**src/rtl/snake_pixel_mixer_pkg.sv**
```systemverilog
// Shared definitions for the snake display: game-over modes, default colours
// and the visible-area geometry also used by VGA_Controller.
package snake_pkg;

    localparam int H_ACTIVE_DEF = 640;
    localparam int V_ACTIVE_DEF = 480;

    typedef enum logic [1:0] {
        GO_FREEZE = 2'd0,
        GO_BLINK  = 2'd1,
        GO_INVERT = 2'd2
    } go_mode_e;

    localparam logic [23:0] RGB_BLACK  = 24'h000000;
    localparam logic [23:0] RGB_RED    = 24'hFF0000;
    localparam logic [23:0] RGB_GREEN  = 24'h00FF00;
    localparam logic [23:0] RGB_BLUE   = 24'h0000FF;
    localparam logic [23:0] RGB_WHITE  = 24'hFFFFFF;

    // Mode code 3 is unused by the game logic and behaves as a frozen scene.
    function automatic go_mode_e decode_go_mode(input logic [1:0] code);
        case (code)
            2'd1:    return GO_BLINK;
            2'd2:    return GO_INVERT;
            default: return GO_FREEZE;
        endcase
    endfunction

endpackage

```
**src/rtl/snake_pixel_mixer_blink_timer.sv**
```systemverilog
// Frame counter driving the game-over blink: counts vSync falling edges and
// flips blink_phase every BLINK_FRAMES frames while game_over is held.
module blink_timer #(
    parameter int BLINK_FRAMES = 30
) (
    input  logic clk,
    input  logic reset,
    input  logic vsync,
    input  logic game_over,
    output logic blink_phase
);

    localparam logic [7:0] LAST_FRAME = 8'(BLINK_FRAMES - 1);

    logic [7:0] frame_cnt;
    logic       vsync_q;
    logic       game_over_q;
    logic       vsync_fall;
    logic       game_over_rise;
    logic       wrap;

    assign vsync_fall     = vsync_q & ~vsync;
    assign game_over_rise = game_over & ~game_over_q;
    assign wrap           = vsync_fall && (frame_cnt >= LAST_FRAME);

    // A fresh game over restarts the count with the phase showing red at once;
    // this takes precedence over a coincident vSync edge.
    always_ff @(posedge clk) begin
        if (reset) begin
            vsync_q     <= 1'b1;
            game_over_q <= 1'b0;
            frame_cnt   <= 8'd0;
            blink_phase <= 1'b0;
        end else begin
            vsync_q     <= vsync;
            game_over_q <= game_over;
            if (game_over_rise) begin
                frame_cnt   <= 8'd0;
                blink_phase <= 1'b1;
            end else begin
                if (wrap)
                    frame_cnt <= 8'd0;
                else if (vsync_fall)
                    frame_cnt <= frame_cnt + 8'd1;

                if (!game_over)
                    blink_phase <= 1'b0;
                else if (wrap)
                    blink_phase <= ~blink_phase;
            end
        end
    end

endmodule

```
**src/rtl/snake_pixel_mixer.sv**
```systemverilog
// Pixel compositor between the VGA timing controller and the DAC: layer
// priority, border/background and game-over effects in a 2-stage pipeline.
module snake_pixel_mixer
    import snake_pkg::*;
#(
    parameter int XW           = 10,
    parameter int CW           = 8,
    parameter int NUM_LAYERS   = 4,
    parameter int H_ACTIVE     = H_ACTIVE_DEF,
    parameter int V_ACTIVE     = V_ACTIVE_DEF,
    parameter int BORDER_W     = 31,
    parameter logic [NUM_LAYERS*3*CW-1:0] LAYER_RGB =
        {NUM_LAYERS{{CW{1'b1}}, {CW{1'b1}}, {CW{1'b1}}}},
    parameter logic [3*CW-1:0] BORDER_RGB = {{CW{1'b0}}, {CW{1'b1}}, {CW{1'b0}}},
    parameter logic [3*CW-1:0] BG_RGB     = {{CW{1'b0}}, {CW{1'b0}}, {CW{1'b1}}},
    parameter int BLINK_FRAMES = 30
) (
    input  logic                  VGA_clk,
    input  logic                  reset,
    input  logic [XW-1:0]         xCount,
    input  logic [XW-1:0]         yCount,
    input  logic                  displayArea,
    input  logic                  hSync_in,
    input  logic                  vSync_in,
    input  logic                  blank_n_in,
    input  logic [NUM_LAYERS-1:0] layer_hit,
    input  logic                  game_over,
    input  logic [1:0]            go_mode,
    output logic [CW-1:0]         VGA_R,
    output logic [CW-1:0]         VGA_G,
    output logic [CW-1:0]         VGA_B,
    output logic                  VGA_hSync,
    output logic                  VGA_vSync,
    output logic                  blank_n
);

    localparam logic [XW-1:0] X_LO = XW'(BORDER_W);
    localparam logic [XW-1:0] X_HI = XW'(H_ACTIVE - BORDER_W);
    localparam logic [XW-1:0] Y_LO = XW'(BORDER_W);
    localparam logic [XW-1:0] Y_HI = XW'(V_ACTIVE - BORDER_W);
    localparam logic [3*CW-1:0] FULL_RED = {{CW{1'b1}}, {(2*CW){1'b0}}};

    logic                  border_now;
    logic                  s1_border;
    logic [NUM_LAYERS-1:0] s1_hit;
    logic                  s1_display;
    logic                  s1_hsync;
    logic                  s1_vsync;
    logic                  s1_blank_n;
    logic                  s1_game_over;
    go_mode_e              s1_mode;
    logic                  blink_phase;
    logic [3*CW-1:0]       scene_rgb;
    logic [3*CW-1:0]       pixel_rgb;
    logic [3*CW-1:0]       pixel_q;

    assign border_now = (xCount < X_LO) || (xCount >= X_HI) ||
                        (yCount < Y_LO) || (yCount >= Y_HI);

    // Stage 1: capture pixel attributes so they line up with blink_phase.
    always_ff @(posedge VGA_clk) begin
        if (reset) begin
            s1_border    <= 1'b0;
            s1_hit       <= '0;
            s1_display   <= 1'b0;
            s1_hsync     <= 1'b1;
            s1_vsync     <= 1'b1;
            s1_blank_n   <= 1'b0;
            s1_game_over <= 1'b0;
            s1_mode      <= GO_FREEZE;
        end else begin
            s1_border    <= border_now;
            s1_hit       <= layer_hit;
            s1_display   <= displayArea;
            s1_hsync     <= hSync_in;
            s1_vsync     <= vSync_in;
            s1_blank_n   <= blank_n_in;
            s1_game_over <= game_over;
            s1_mode      <= decode_go_mode(go_mode);
        end
    end

    blink_timer #(
        .BLINK_FRAMES (BLINK_FRAMES)
    ) u_blink_timer (
        .clk         (VGA_clk),
        .reset       (reset),
        .vsync       (vSync_in),
        .game_over   (game_over),
        .blink_phase (blink_phase)
    );

    // Walk from the lowest priority layer upward so layer 0 overrides all.
    always_comb begin
        scene_rgb = s1_border ? BORDER_RGB : BG_RGB;
        for (int i = NUM_LAYERS - 1; i >= 0; i--) begin
            if (s1_hit[i])
                scene_rgb = LAYER_RGB[i*3*CW +: 3*CW];
        end
    end

    always_comb begin
        pixel_rgb = scene_rgb;
        if (!s1_display) begin
            pixel_rgb = '0;
        end else if (s1_game_over) begin
            case (s1_mode)
                GO_BLINK:  if (blink_phase) pixel_rgb = FULL_RED;
                GO_INVERT: pixel_rgb = ~scene_rgb;
                default:   pixel_rgb = scene_rgb;
            endcase
        end
    end

    // Stage 2: colour and the delayed syncs leave together.
    always_ff @(posedge VGA_clk) begin
        if (reset) begin
            pixel_q   <= '0;
            VGA_hSync <= 1'b1;
            VGA_vSync <= 1'b1;
            blank_n   <= 1'b0;
        end else begin
            pixel_q   <= pixel_rgb;
            VGA_hSync <= s1_hsync;
            VGA_vSync <= s1_vsync;
            blank_n   <= s1_blank_n;
        end
    end

    assign VGA_R = pixel_q[3*CW-1 -: CW];
    assign VGA_G = pixel_q[2*CW-1 -: CW];
    assign VGA_B = pixel_q[CW-1:0];

endmodule

```
**config.mk**
```make
export PLATFORM = asap7
export DESIGN_NAME = snake_pixel_mixer
export DESIGN_NICKNAME = d
export VERILOG_FILES = /design/src/rtl/snake_pixel_mixer_pkg.sv /design/src/rtl/snake_pixel_mixer_blink_timer.sv /design/src/rtl/snake_pixel_mixer.sv
export SDC_FILE = /design/constraint.sdc
export NUM_CORES = 1
export LEC_CHECK = 0
export BUFFER_PORTS_ARGS = -buffer_cell BUFx2_ASAP7_75t_R
export CORE_MARGIN = 2
export CORE_UTILIZATION = 43
export CORNER = WC
export DETAILED_ROUTE_END_ITERATION = 8
export PLACE_DENSITY = 0.76
export SETUP_SLACK_MARGIN = 20.0
export SLEW_MARGIN = 40
export SYNTH_ARGS = -nofsm -noshare
export SYNTH_HDL_FRONTEND = slang
export SYNTH_SLANG_ARGS = --single-unit
```
**constraint.sdc**
```tcl
# times in ps, capacitances in fF
create_clock -name VGA_clk -period 360 [get_ports VGA_clk]
set_clock_uncertainty 15 [all_clocks]
set_input_delay 54 -clock VGA_clk [delete_from_list [all_inputs] [get_ports VGA_clk]]
set_output_delay 54 -clock VGA_clk [all_outputs]
set_load 2 [all_outputs]
```
[Word level (Yosys, flattened, before mapping)]
Cells that the tools add are included.
Operators by class
  eq/ne operators: 5
  mux-type cells: 12
  order comparisons: 5
  bitwise operators: 7
  add/subtract/negate cells: 1
  reduce and logical (&&, ||, !) cells: 6
Operator list (number)
  two-way mux 24 bit: 6
  case mux 24 bit (2 select lines): 1
  inverter 24 bit: 1
  < comparator 10 x 5 -> 1 bit (second input constant): 2
  two-way mux 16 bit: 1
  greater-or-equal comparator 10 bit (second input constant): 1
  greater-or-equal comparator 10 x 9 -> 1 bit (second input constant): 1
  adder 8 x 1 -> 8 bit (second input constant): 1
  greater-or-equal comparator 8 x 5 -> 1 bit (second input constant): 1
  == test 2 x 1 -> 1 bit (second input constant): 2
  == test 2 bit (second input constant): 2
  inverter 1 bit: 4
  case mux 2 bit (2 select lines): 1
  logical OR 1 bit: 3
  two-way mux 1 bit: 3
  inequality test 3 x 1 -> 1 bit (second input constant): 1
  OR reduction 3 bit: 1
  AND 1 bit: 2
  OR reduction 2 bit: 1
  logical AND 1 bit: 1
Word-level totals
  bits in registers: 48
  output and inout port bits: 27
  input port bits: 33

[Logic depth before layout (Yosys ltp)]
Gate-level depths: netlist of the first run.
  depth in word-level cells: 8
  depth in mapped cells: 5
  gate-level depth less buffers: 4

[Hierarchy]
Synthesis of the first run repeated with hierarchy kept, for this count alone.
Second synthesis, totals
  cell total of the unflattened synthesis: 151
  area total of the unflattened synthesis: 19.158 µm²
By module, submodules not included
  snake_pixel_mixer: cells each 101, times used 1, area each 12.145 µm²
  blink_timer: cells each 50, times used 1, area each 7.013 µm²

[Worst setup path before layout of the first run]
OpenSTA, ideal clock, no wires.
  kind: flip-flop to flip-flop
  start: reg u_blink_timer.frame_cnt[1]
  end: reg u_blink_timer.frame_cnt[7]
  library setup time: 30.0 ps
  clock period less this slack: 354.6 ps
  data arrival time: 309.6 ps
  setup slack: 5.4 ps
  stages on the path, launching flop included: 5
  cell sequence: DFFHQNx1 > OR5x2 > OR2x2 > OR4x1 > AOI21x1
Between the ends
  longest elaborated chain between the ends: 3
  elaborated cells between the ends (all ways): 4
  classes of those cells: 1 x add/sub; 1 x order compare; 2 x reduce/logical
RTL lines
  start, declared: RTL line snake_pixel_mixer_blink_timer.sv:15  | logic [7:0] frame_cnt;
  start signal, assigned: RTL line snake_pixel_mixer_blink_timer.sv:44  | frame_cnt <= frame_cnt + 8'd1;
  greater-or-equal comparator 8 x 5 -> 1 bit: RTL line snake_pixel_mixer_blink_timer.sv:24  | assign wrap = vsync_fall && (frame_cnt >= LAST_FRAME);
  logical AND 1 bit: RTL line snake_pixel_mixer_blink_timer.sv:24
  OR reduction 3 bit (no line)
Several ways; a longest one is shown, not always the timed one.
A chain may end at the register's enable or synchronous reset.

[Worst setup path after layout of the first run]
  start: reg u_blink_timer.frame_cnt[2]
  end: reg u_blink_timer.frame_cnt[4]
The elaborated chain is that of the path after synthesis.

==> run summary, run 1 <==
The run finished with clean final reports. The internal portion of total power is 0.0937 mW. The tools report the capture instance of the worst register-to-register path as u_blink_timer.frame_cnt[4]. The detailed-route vias per instance is 5.36. The run gives 60 as the I/O pin total. The run gives 108 µm² as the area of the die. In the post-synthesis netlist, the cell with the most instances is DFFHQNx1.

The combinational share of power was 0.188. The tools report the destination of the worst hold path as u_blink_timer.vsync_q. Final count of pins violating max slew: 0. VDD sags by at most 2.16 mV.

The overall fraction of global-route tracks in use came out at 0.0424. The run gives 0.621 as the headroom to the max-slew limit. Register share of total power: 0.574. The number of levels the H-tree was split into is 1.

The critical path is of the reg2reg type. For the overall overflow remaining after global route, the log shows 0. After clock tree synthesis, the setup repair step added 0 buffers.

The netlist uses 24 different library cells. Counting the fill cells in the layout gives 186. The min-delay analysis places its worst path in the category in2reg. For the final estimated routing congestion in global placement, the log shows 0.499. After detailed routing, the average wire length per cell comes to 1.58 µm. The run gives 0 as the remaining number of nets flagged by the antenna check after routing. Synthesis inferred 27 register bits. The final route contains 1325 vias. The number of cells traversed by the worst register-to-register path was 4; the number of hold violations in the final report was 0.

At the pin with the least slew margin, the transition time is 121 ps. The switching portion of total power works out to 0.261. Setup repair after global routing could not meet its margin everywhere.

The post-synthesis cell type with the largest combined area was DFFHQNx1. For this design the static power due to leakage is 293 nW. Compared with the post-synthesis result, the final layout area differs by 35.0%. The number of buffers added by the clock tree synthesis step was 3. The maximum fanout count along the critical path works out to 5. By area the synthesized netlist is led by DFFHQNx1, BUFx2, AND2x2, NAND2x1, OR3x1. The average size of a mapped cell is 0.129 µm², and the proportion of netlist area held by the largest area contributor is 0.447. In this run the standard cell core region covers 39.2 µm².

Largest net degree at the start of global routing: 18. STA classifies the critical path startpoint as a register. The design draws 0.127 mW. The floorplan has 23 rows. The total of max-cap violations is 0. The run gives 13.1 ps as the setup slack after layout. The die is 10.4 µm wide. The utilization of the core after routing is 0.605, and the simple logic cell fraction of the synthesized area is 0.289.

Power spread over the standard cell area amounts to 5350 mW/mm². The clock transition time at the flip-flop clock pins of the worst setup and hold paths works out to 73 ps. The mapped netlist covers 17.6 µm². Synthesis produced a netlist with a net count of 169.

The setup slack of the worst register-to-register path is 13 ps, and the effective utilization at floorplan is 0.449. The source of the worst hold timing path was vSync_in. Data arrives at the worst endpoint at 391 ps. The highest achievable clock rate was 2880 MHz; the post-route clock period utilization was 0.963. The parity-gate share of the synthesized area counting xor and xnor cells is 0.0182, and the compound-cell area share of the yosys netlist is 0.114. The share of the yosys chip area belonging to registers came out at 0.447.

TritonCTS built the clock tree. The nature of the critical path endpoint was a register. The clock sink count is 27.

In this run the critical register-to-register path is launched from u_blink_timer.frame_cnt[2]. The first global-routing pass estimated 603 µm of wire. The number of port buffers works out to 59. The insertion delay of the later-clocked pin in the worst-skew pair was 78 ps.

For the required time of the critical path, the log shows 404 ps. Counting along the longest clock path gives a buffer depth of 2. Summed over all nets, the switching power comes to 0.0332 mW. The smallest clock period supported by the final layout is computed as 347 ps. The setup total negative slack was 0 ps; the synthesized-area fraction occupied by adder cells was 0. Summed over all layers, the routed wires come to 391 µm. The detailed router's first-iteration violation count is 45.

Share of layout cells above drive strength 1: 0.582. The total number of yosys warnings is 1. The floorplan step set the die height to 10.4 µm.

The number of standard cells after synthesis was 136; the residual DRC count was 0. The dominant combinational cell family by area after synthesis is simple AND/OR/NAND/NOR gates. Clock tree synthesis selected as its root buffer the cell BUFx2.

The clock network fraction of design power is 0.238. OpenSTA, run right after detailed placement, puts the worst setup slack at 17.3 ps. After the last flow step, the layout net total stands at 235. Setup violations remaining at the end of the flow were counted as 0. The HPWL after detailed placement is 335 µm.

The most used flip-flop cell after synthesis was DFFHQNx1. Before antenna repair, the detailed router went through 2 iterations. The repair_antennas step left the layout with diodes totalling 0. The proportion of register bits with asynchronous set or reset after synthesis is 0, and the number of cells traversed by the worst hold path is 2. The tools report the via count of the first global-routing pass as 1339. Counting instances in the post-synthesis netlist gives the leading cell types as DFFHQNx1, BUFx2, INVx1, AND2x2, NAND2x1.
==> routing by layer <==
metal	vias to the layer above	GRT usage	routed length, µm
M7	-	0	0
M6	0	0	0
M5	2	0.0336	44
M4	31	0.0264	54
M3	82	0.0779	166
M2	648	0.0723	127
M1	562	-	-
==> layout by cell type (no fill, tap or decap), drive strengths merged <==
cell / instances
OR4: 4
AOI211: 1
BUF: 88
AND5: 2
AND4: 2
AO211: 2
OA211: 3
OAI22: 2
INV: 14
DFFHQN: 27
AND3: 7
AO21: 2
OR5: 2
OR3: 8
NOR2: 5
NAND2: 9
XNOR2: 1
OR2: 6
OA21: 3
XOR2: 1
AND2: 10
AOI21: 2
==> through the flow <==
stage               hold WS (ps)  instances  cell area (µm²)
finish                      5.93        247             23.8
global route               0.512        247             23.8
CTS                        0.634        241             23.3
detailed placement          54.0        222             21.9
global placement            54.0        222             21.9
floorplan                   31.8        136             17.6
==> area by class of cell <==
class                           instances  area, µm²  share of cell area
Multi-Input combinational cell         72       7.41               0.312
Timing Repair Buffer                   85       6.21               0.262
Clock buffer                            3      0.219             0.00921
Tap cell                               46       1.34              0.0565
Clock inverter                          1      0.117             0.00491
Inverter                               13      0.583              0.0246
Sequential cell                        27       7.87               0.331
==> worst max-delay path: stages (launching register included) <==
cell      delay (ps)
DFFHQNx1          94
OR5x2             89
OR2x2             49
XOR2x2            52
AND2x2            28
==> power groups by stage <==
stage	Combinational, mW	Clock (mW)	Sequential, mW
final	0.0239	0.0303	0.0729
after floorplan	0.0131	0	0.0757
after CTS	0.0232	0.0309	0.0729
after detailed placement	0.0211	0	0.0756
after global routing	0.0252	0.0324	0.0731
after global placement	0.0206	0	0.0756
==> cell families (layout without fill, tap and decap cells) <==
family,Yosys count,after routing
AO/OA/AOI/OAI,15,15
XOR/XNOR,2,2
buffers and inverters,37,102
flip-flops,27,27
AND/OR/NAND/NOR,55,55
==> state kept, by name, indices dropped and copies added (netlist names) <==
signal                     flops
u_blink_timer.vsync_q          1
u_blink_timer.blink_phase      1
VGA_hSync                      1
VGA_vSync                      1
s1_mode                        2
s1_blank_n                     1
s1_hit                         4
pixel_q                        3
u_blink_timer.game_over_q      1
s1_hsync                       1
u_blink_timer.frame_cnt        8
s1_border                      1
blank_n                        1
s1_display                     1
==> timing repair <==
item,CTS,global route
pin swaps,1,2
endpoints found under the setup margin,3,12
hold buffers,15,6
resized for setup,0,2
endpoints found under the hold margin,11,6
==> worst max-delay path by stage <==
stage                                       to                        from  cells past startpoint
finish              u_blink_timer.frame_cnt[4]  u_blink_timer.frame_cnt[2]                      4
floorplan           u_blink_timer.frame_cnt[4]  u_blink_timer.frame_cnt[1]                      4
global placement    u_blink_timer.frame_cnt[4]                    vSync_in                      5
CTS                 u_blink_timer.frame_cnt[4]  u_blink_timer.frame_cnt[1]                      4
detailed placement  u_blink_timer.frame_cnt[4]                    vSync_in                      5
global route        u_blink_timer.frame_cnt[7]  u_blink_timer.frame_cnt[2]                      4
Power figures use the tool's default switching activity.
==> run 2: changes to the inputs <==
--- a/config.mk
+++ b/config.mk
@@ -7,10 +7,11 @@
 export LEC_CHECK = 0
 export BUFFER_PORTS_ARGS = -buffer_cell BUFx2_ASAP7_75t_R
 export CORE_MARGIN = 2
-export CORE_UTILIZATION = 43
+export CORE_UTILIZATION = 45
 export CORNER = WC
+export CTS_BUF_LIST = BUFx4_ASAP7_75t_R
 export DETAILED_ROUTE_END_ITERATION = 8
-export PLACE_DENSITY = 0.76
+export PLACE_DENSITY_LB_ADDON = 0.15
 export SETUP_SLACK_MARGIN = 20.0
 export SLEW_MARGIN = 40
 export SYNTH_ARGS = -nofsm -noshare
==> run summary, run 2 (synthesis results as in run 1) <==
The depth of the critical timing path with buffers and inverters included was 4 (unchanged); the power density over cell area was 5520 mW/mm² (+3.2%). The number of instances resized during post-cts repair came out at 0 (unchanged). The area inside the core boundary is 36.6 µm² (-6.8%), and the overall die height is 10.3 µm (-1.4%). The run gives 26 ps (+13 ps) as the setup slack of the worst register-to-register path.

The residual DRC count was 0 (unchanged); the clock transition time at the flip-flop clock pins of the worst setup and hold paths was 41 ps (-32 ps). The capture instance of the worst register-to-register path is u_blink_timer.frame_cnt[4]. The overall fraction of global-route tracks in use is 0.0414 (-0.000947), and the number of vias in the routed layout is 1265 (-4.5%). The headroom to the max-slew limit is 0.628 (+0.00689).

The average routed wire per standard cell is 1.51 µm (-4.7%), and the area added between synthesis and finish is 30.9%. The run gives 23.0 µm² (-3.0%) as the final design instance area without fill. The number of port buffers was 59 (unchanged). The tightest min-delay check is of the in2reg type.

Setup repair after global routing could not meet its margin everywhere. The horizontal die dimension works out to 10.3 µm (-1.4%). The register containing the most flip-flops in the final layout was u_blink_timer.frame_cnt.

The setup-violating endpoint count in the final report is 0 (unchanged). The number of hold violations in the final report was 0 (unchanged); the required time of the critical path was 409 ps (+5 ps). The tools report the total of max-cap violations as 0 (unchanged).

The run gives 27 (unchanged) as the clock sink count. The insertion delay of the later-clocked pin in the worst-skew pair was 78 ps (about the same); the post-route clock period utilization was 0.927 (-0.0361). The remaining number of nets flagged by the antenna check after routing came out at 0 (unchanged). On the critical path the largest part of the delay comes from simple AND/OR/NAND/NOR gates. The highest achievable clock rate is 3000 MHz (+3.9%), and the detailed-route vias per instance is 5.36 (about the same). The routed wire length came out at 356 µm (-9.0%). The worst register-to-register path begins at u_blink_timer.frame_cnt[2]. The tools report the antenna diode count as 0 (unchanged).

Walking the worst path, the cells encountered are OR5x2 > OR2x2 > XOR2x2 > AND2x2. The maximum fanout count along the critical path was 5 (unchanged); the final estimated routing congestion in global placement was 0.532 (+6.5%). The logs give 0 (unchanged) for the final count of pins violating max slew and 559 µm (-7.3%) for the wire length of the first global-routing pass. In this run the worst setup path begins at u_blink_timer.frame_cnt[2].

Number of buffers between clock root and the deepest sink: 2 (unchanged). The number of flip-flops in the largest register is 8 (unchanged), and the effective utilization at floorplan is 0.481 (+0.0327). The run gives 0 ps (unchanged) as the setup total negative slack. The share of layout cells above drive strength 1 works out to 0.557 (-0.0248). CTS placed an instance of BUFx4 at the clock tree root. TritonCTS built the clock tree.

The peak supply drop was 2.12 mV (-1.7%); the post-detailed-placement cell area was 21.8 µm² (-0.27%). The number of detailed-route iterations in the first pass was 4 (+2); the number of cells traversed by the worst register-to-register path was 4 (unchanged). The transition time of the tightest slew-check pin works out to 119 ps (-2.21 ps).

For the data arrival at the endpoint of the critical path, the log shows 383 ps (-8 ps). The most common library cell in the layout ignoring fill and taps is BUFx2. The post-route minimum period was 334 ps (-13.0 ps); the number of fill cells in the layout was 207 (+11%). I/O pin total: 60 (unchanged). The tools report the nature of the critical path endpoint as a register.

Delay contributed by the slowest stage of the critical path: 90 ps (-4 ps). For the area of the die, the log shows 105 µm² (-2.8%). The startpoint class of the critical path is a register. The tools report the largest net degree at the start of global routing as 16 (-2). The number of buffers added by the clock tree synthesis step is 3 (unchanged), and the number of levels the H-tree was split into is 1 (unchanged).

For this design, the slowest cell found on the critical path is OR5x2. The largest registers in the layout are u_blink_timer.frame_cnt: 8 flops, s1_hit: 4 flops, pixel_q: 3 flops. The via count of the first global-routing pass was 1351 (+0.90%); the overall overflow remaining after global route was 0 (unchanged). The tools report the total number of nets in the final design as 226 (-3.8%). The tools report the leakage dissipation as 283 nW (-3.2%). The run finished with clean final reports.

The run gives 19 (-58%) as the detailed router's first-iteration violation count. Leaving out fill and tap cells, the most frequent cells in the layout are BUFx2, DFFHQNx1, INVx1. The critical setup path kind is reg2reg. The estimated wirelength of the detail-placed design was 318 µm (-5.0%); the count of buffer and inverter cells on the critical path was 0 (unchanged). For the standard-cell row count, the log shows 22 (-4.3%). The most critical setup path has its endpoint at u_blink_timer.frame_cnt[4].
-- run 2: worst register-to-register path, stage delays in order (launching register included) --
cell and delay (ps):
DFFHQNx1 86, OR5x2 90, OR2x2 49, XOR2x2 52
AND2x2 28
-- run 2: area by class of cell --
class	instances	area, µm²	area share
multi-input combinational	72	7.41	0.322
clock buffer	3	0.306	0.0133
tap	44	1.28	0.0557
sequential	27	7.87	0.342
inverter	13	0.569	0.0247
timing repair buffer	76	5.54	0.241
clock inverter	1	0.0583	0.00253
-- run 2: timing repair --
item                       4_1_cts  5_1_grt
setup endpoints to repair        0        2
setup buffers                    0        0
hold buffers                    12        0
hold endpoints to repair        11        0
-- run 2: power breakdown --
group	switching [mW]	internal, mW	leakage [nW]	total [mW]
clock	0.0196	0.0124	5.66	0.0320
sequential	0.00111	0.0716	75.6	0.0728
combinational	0.00986	0.0123	202	0.0224
total	0.0306	0.0964	283	0.127
-- run 2: worst min path at each step --
stage	start	slack (ps)	depth (start not counted)	endpoint
floorplan	reset	32	1	blank_n
global placement	s1_hsync	53	1	VGA_hSync
detailed placement	s1_hsync	54	1	VGA_hSync
CTS	reset	6	3	blank_n
global route	reset	6	3	blank_n
finish	reset	5	3	blank_n
-- run 2: metal layers --
metal / vias up / share of wire / track usage / routed length, µm
M6: 0 / 0 / 0 / 0
M2: 617 / 0.35 / 0.0739 / 125
M1: 544 / - / - / -
M7: - / 0 / 0 / 0
M4: 30 / 0.11 / 0.0209 / 40
M3: 74 / 0.39 / 0.0735 / 140
M5: 0 / 0.14 / 0.0382 / 50
-- run 2: stage by stage --
step	hold WS [ps]	worst slack (ps)	std cells	utilization	power (mW)
finish	5.39	26.1	236	0.630	0.127
global route	6.37	18.9	236	0.630	0.131
CTS	6.23	23.7	236	0.630	0.128
detailed placement	53.9	17.4	220	0.596	0.0966
global placement	52.9	20.0	220	0.596	0.0962
floorplan	31.8	7.15	136	-	0.0888
==> run 3: changes to the inputs <==
--- a/config.mk
+++ b/config.mk
@@ -5,13 +5,16 @@
 export SDC_FILE = /design/constraint.sdc
 export NUM_CORES = 1
 export LEC_CHECK = 0
+export ABC_AREA = 1
 export BUFFER_PORTS_ARGS = -buffer_cell BUFx2_ASAP7_75t_R
 export CORE_MARGIN = 2
-export CORE_UTILIZATION = 45
+export CORE_UTILIZATION = 47
 export CORNER = WC
 export CTS_BUF_LIST = BUFx4_ASAP7_75t_R
+export CTS_CLUSTER_DIAMETER = 8
 export DETAILED_ROUTE_END_ITERATION = 8
 export PLACE_DENSITY_LB_ADDON = 0.15
+export REMOVE_ABC_BUFFERS = 1
 export SETUP_SLACK_MARGIN = 20.0
 export SLEW_MARGIN = 40
 export SYNTH_ARGS = -nofsm -noshare
==> run summary, run 3 <==
The run finished with clean final reports. The data arrival at the endpoint of the critical path is 391 ps (+8 ps), and the proportion of register bits with asynchronous set or reset after synthesis is 0 (unchanged). For the residual DRC count, the log shows 0 (unchanged). Yosys attributes the largest share of cell area to DFFHQNx1, NOR2x1, BUFx2, NAND2x1, OAI21x1.

The run gives 223 (+7.7%) as the number of fill cells in the layout. Most common library cell in the layout ignoring fill and taps: BUFx2. The headroom to the max-slew limit was 0.561 (-0.0669); the total number of nets in the final design was 266 (+18%). The run gives 312 nW (+10%) as the leakage dissipation. Setup repair after global routing left no endpoint under its margin.

Number of hold violations in the final report: 0 (unchanged). The setup-violating endpoint count in the final report was 0 (unchanged); the routed wire length was 391 µm (+9.8%). Number of standard cells in the layout, taps in and fillers out: 278 (+18%). Among all flip-flop cells after synthesis, the most frequent one is DFFHQNx1.

The peak supply drop came out at 2.08 mV (-2.0%). Maximum fanout count along the critical path: 8 (+3). Number of synthesized register bits: 27 (unchanged).

The library cell with the highest instance count after synthesis was DFFHQNx1. The routed length on M4 came out at 47 µm (+18%). The tools report the number of buffers added by the clock tree synthesis step as 3 (unchanged).

For the number of standard cells after synthesis, the log shows 171 (+26%). For the setup total negative slack, the log shows 0 ps (unchanged). The total number of yosys warnings is 1 (unchanged), and the detailed-route vias per instance is 4.98 (-7.1%). The tools report the M2 usage in global routing as 0.0815 (+0.00755). The worst hold path belongs to the class in2reg. The clock transition time at the flip-flop clock pins of the worst setup and hold paths was 44 ps (+3 ps); the switching portion of total power was 0.271 (+0.0312). The average routed wire per standard cell was 1.41 µm (-6.8%); the I/O pin total was 60 (unchanged). The logs give 20.6 µm² (+17%) for the area of the mapped netlist and 27 (unchanged) for the clock sink count.

The tools report the M3 routing resource usage after global routing as 0.0822 (+0.00877). The cell occurring most often along the worst timing path is NOR2x1. In the layout the commonest cells are BUFx2, DFFHQNx1, INVx1, NOR2x1, NAND2x1. The worst setup path is launched from a register. The average size of a mapped cell is 0.121 µm² (-6.8%), and the number of vias in the routed layout is 1385 (+9.5%).

The final estimated routing congestion in global placement was 0.492 (-7.6%); the number of levels the H-tree was split into was 1 (unchanged). The number of detailed-route iterations in the first pass was 4 (unchanged); the clock network fraction of design power was 0.258 (+0.006). For the internal portion of total power, the log shows 0.0974 mW (+1.0%). Post-route clock period utilization: 0.909 (-0.0182).

Combinational share of power: 0.198 (+0.022). Switching power of the nets: 0.0364 mW (+19%). The critical setup path kind is reg2reg. The share of the yosys chip area belonging to registers was 0.382 (-0.0658); the count of buffer and inverter cells on the critical path was 1 (+1). The global routing stage identified its most utilized layer as M3.

The critical path goes through INVx3 > NAND2x1 > NOR2x1 > AOI21x1 > OAI21x1 > NOR2x1. The horizontal die dimension is 10.6 µm (+3.6%), and the post-route minimum period is 327 ps (-6.54 ps). The overall fraction of global-route tracks in use was 0.0431 (+0.00164); the number of flip-flops in the largest register was 8 (unchanged). In the final layout, the registers with the most flip-flops are u_blink_timer.frame_cnt: 8 flops, s1_hit: 4 flops, pixel_q: 3 flops. The tools report the highest achievable clock rate as 3060 MHz (+2.0%). The power density over cell area was 5060 mW/mm² (-8.5%). The estimated wirelength of the detail-placed design came out at 343 µm (+7.6%). The area of the die came out at 113 µm² (+7.4%).

The placed cell count was 254 (+15%). The run gives 0.508 (+0.0272) as the effective utilization at floorplan. The tools report the routed length on M2 as 157 µm (+26%). The wire length of the first global-routing pass came out at 634 µm (+13%). The remaining number of nets flagged by the antenna check after routing is 0 (unchanged).

The register containing the most flip-flops in the final layout is u_blink_timer.frame_cnt. The insertion delay of the later-clocked pin in the worst-skew pair is 79 ps (+2 ps). Top cell family by delay on the critical path: flip-flops. The number of buffers between clock root and the deepest sink was 2 (unchanged). The delay contributed by the slowest stage of the critical path was 104 ps (+14 ps). The transition time of the tightest slew-check pin is 141 ps (+21.4 ps). The slowest library cell on the worst path is DFFHQNx1. The largest net degree at the start of global routing is 17 (+1).

The final count of pins violating max slew is 0 (unchanged), and the required time of the critical path is 424 ps (+14 ps). Register share of total power: 0.544 (-0.028). Clock tree synthesis selected as its root buffer the cell BUFx4. The antenna diode count was 0 (unchanged). TritonCTS built the clock tree.

The area inside the core boundary is 40.6 µm² (+11%). Overall die height: 10.6 µm (+3.6%). Number of port buffers: 59 (unchanged). The post-synthesis cell type with the largest combined area was DFFHQNx1.

In the synthesized netlist, the cells that appear most often are DFFHQNx1, INVx1, NOR2x1, BUFx2, NAND2x1. The tools report the wire length on M3 as 165 µm (+18%). The routing usage on M4 came out at 0.0248 (+0.00391). The run gives 0 (unchanged) as the total of max-cap violations. The number of different library cells in the post-synthesis netlist came out at 20 (-17%). The overall overflow remaining after global route was 0 (unchanged). The via count of the first global-routing pass was 1416 (+4.8%). The share of layout cells above drive strength 1 was 0.457 (-0.100); the detailed router's first-iteration violation count was 9 (-10).

The proportion of netlist area held by the largest area contributor came out at 0.382 (-0.0658). The standard-cell row count is 23 (+4.5%). STA classifies the critical path endpoint as a register. Area added between synthesis and finish: 28.5%.
## run 3: through the flow
step	total power, mW	worst slack [ps]	hold WS (ps)	util	cell area, µm²
final	0.134	32.7	9.09	0.654	26.5
after global routing	0.138	19.7	6.23	0.654	26.5
after global placement	0.0999	39.2	52.9	0.608	24.7
after floorplan	0.0894	46.0	30.3	-	19.0
after detailed placement	0.100	31.0	56.5	0.608	24.7
after CTS	0.135	28.2	7.03	0.645	26.2
## run 3: power groups by stage
stage,combinational (mW),clock [mW],sequential (mW)
after floorplan,0.0137,0,0.0757
after global placement,0.0241,0,0.0758
after detailed placement,0.0245,0,0.0759
after CTS,0.0267,0.0351,0.0730
after global routing,0.0281,0.0370,0.0730
final,0.0266,0.0346,0.0729
## run 3: worst min-delay path, delay by kind of cell
kind | cells | cell delay (ps)
and+or+nand+nor | 1 | 21
buffers and inverters | 3 | 54
## run 3: area by class of cell
| type | count | area (µm²) | share of cell area |
|---|---|---|---|
| Clock inverter | 1 | 0.0875 | 0.00330 |
| Tap cell | 46 | 1.34 | 0.0506 |
| Sequential cell | 27 | 7.87 | 0.297 |
| Multi-Input combinational cell | 95 | 9.91 | 0.374 |
| Inverter | 26 | 1.17 | 0.0440 |
| Timing Repair Buffer | 80 | 5.83 | 0.220 |
| Clock buffer | 3 | 0.306 | 0.0115 |
## run 3: worst paths after layout
path	startpoint	end	slack, ps	cells past startpoint
max reg2reg	u_blink_timer.frame_cnt[2]	u_blink_timer.frame_cnt[5]	33	6
min reg2reg	s1_hsync	VGA_hSync	55	1
max	u_blink_timer.frame_cnt[2]	u_blink_timer.frame_cnt[5]	33	6
min	go_mode[0]	s1_mode[1]	9	4
## run 3: metal layers
layer  share of wire  up-vias
M1                 -      625
M2              0.40      672
M3              0.42       71
M4              0.12       17
M5             0.051        0
M6                 0        0
M7                 0        -
## run 3: what timing repair did
action | 4_1_cts | 5_1_grt
hold buffers | 15 | 0
setup buffers | 0 | 5
endpoints found under the hold margin | 13 | 0
gates resized for setup | 0 | 0
endpoints found under the setup margin | 0 | 3
## run 3: logic make-up after synthesis
logic type,share of synthesized area
AND/OR/NAND/NOR,0.324
buffers and inverters,0.138
flip-flops,0.382
AO/OA/AOI/OAI,0.126
XOR/XNOR,0.0311
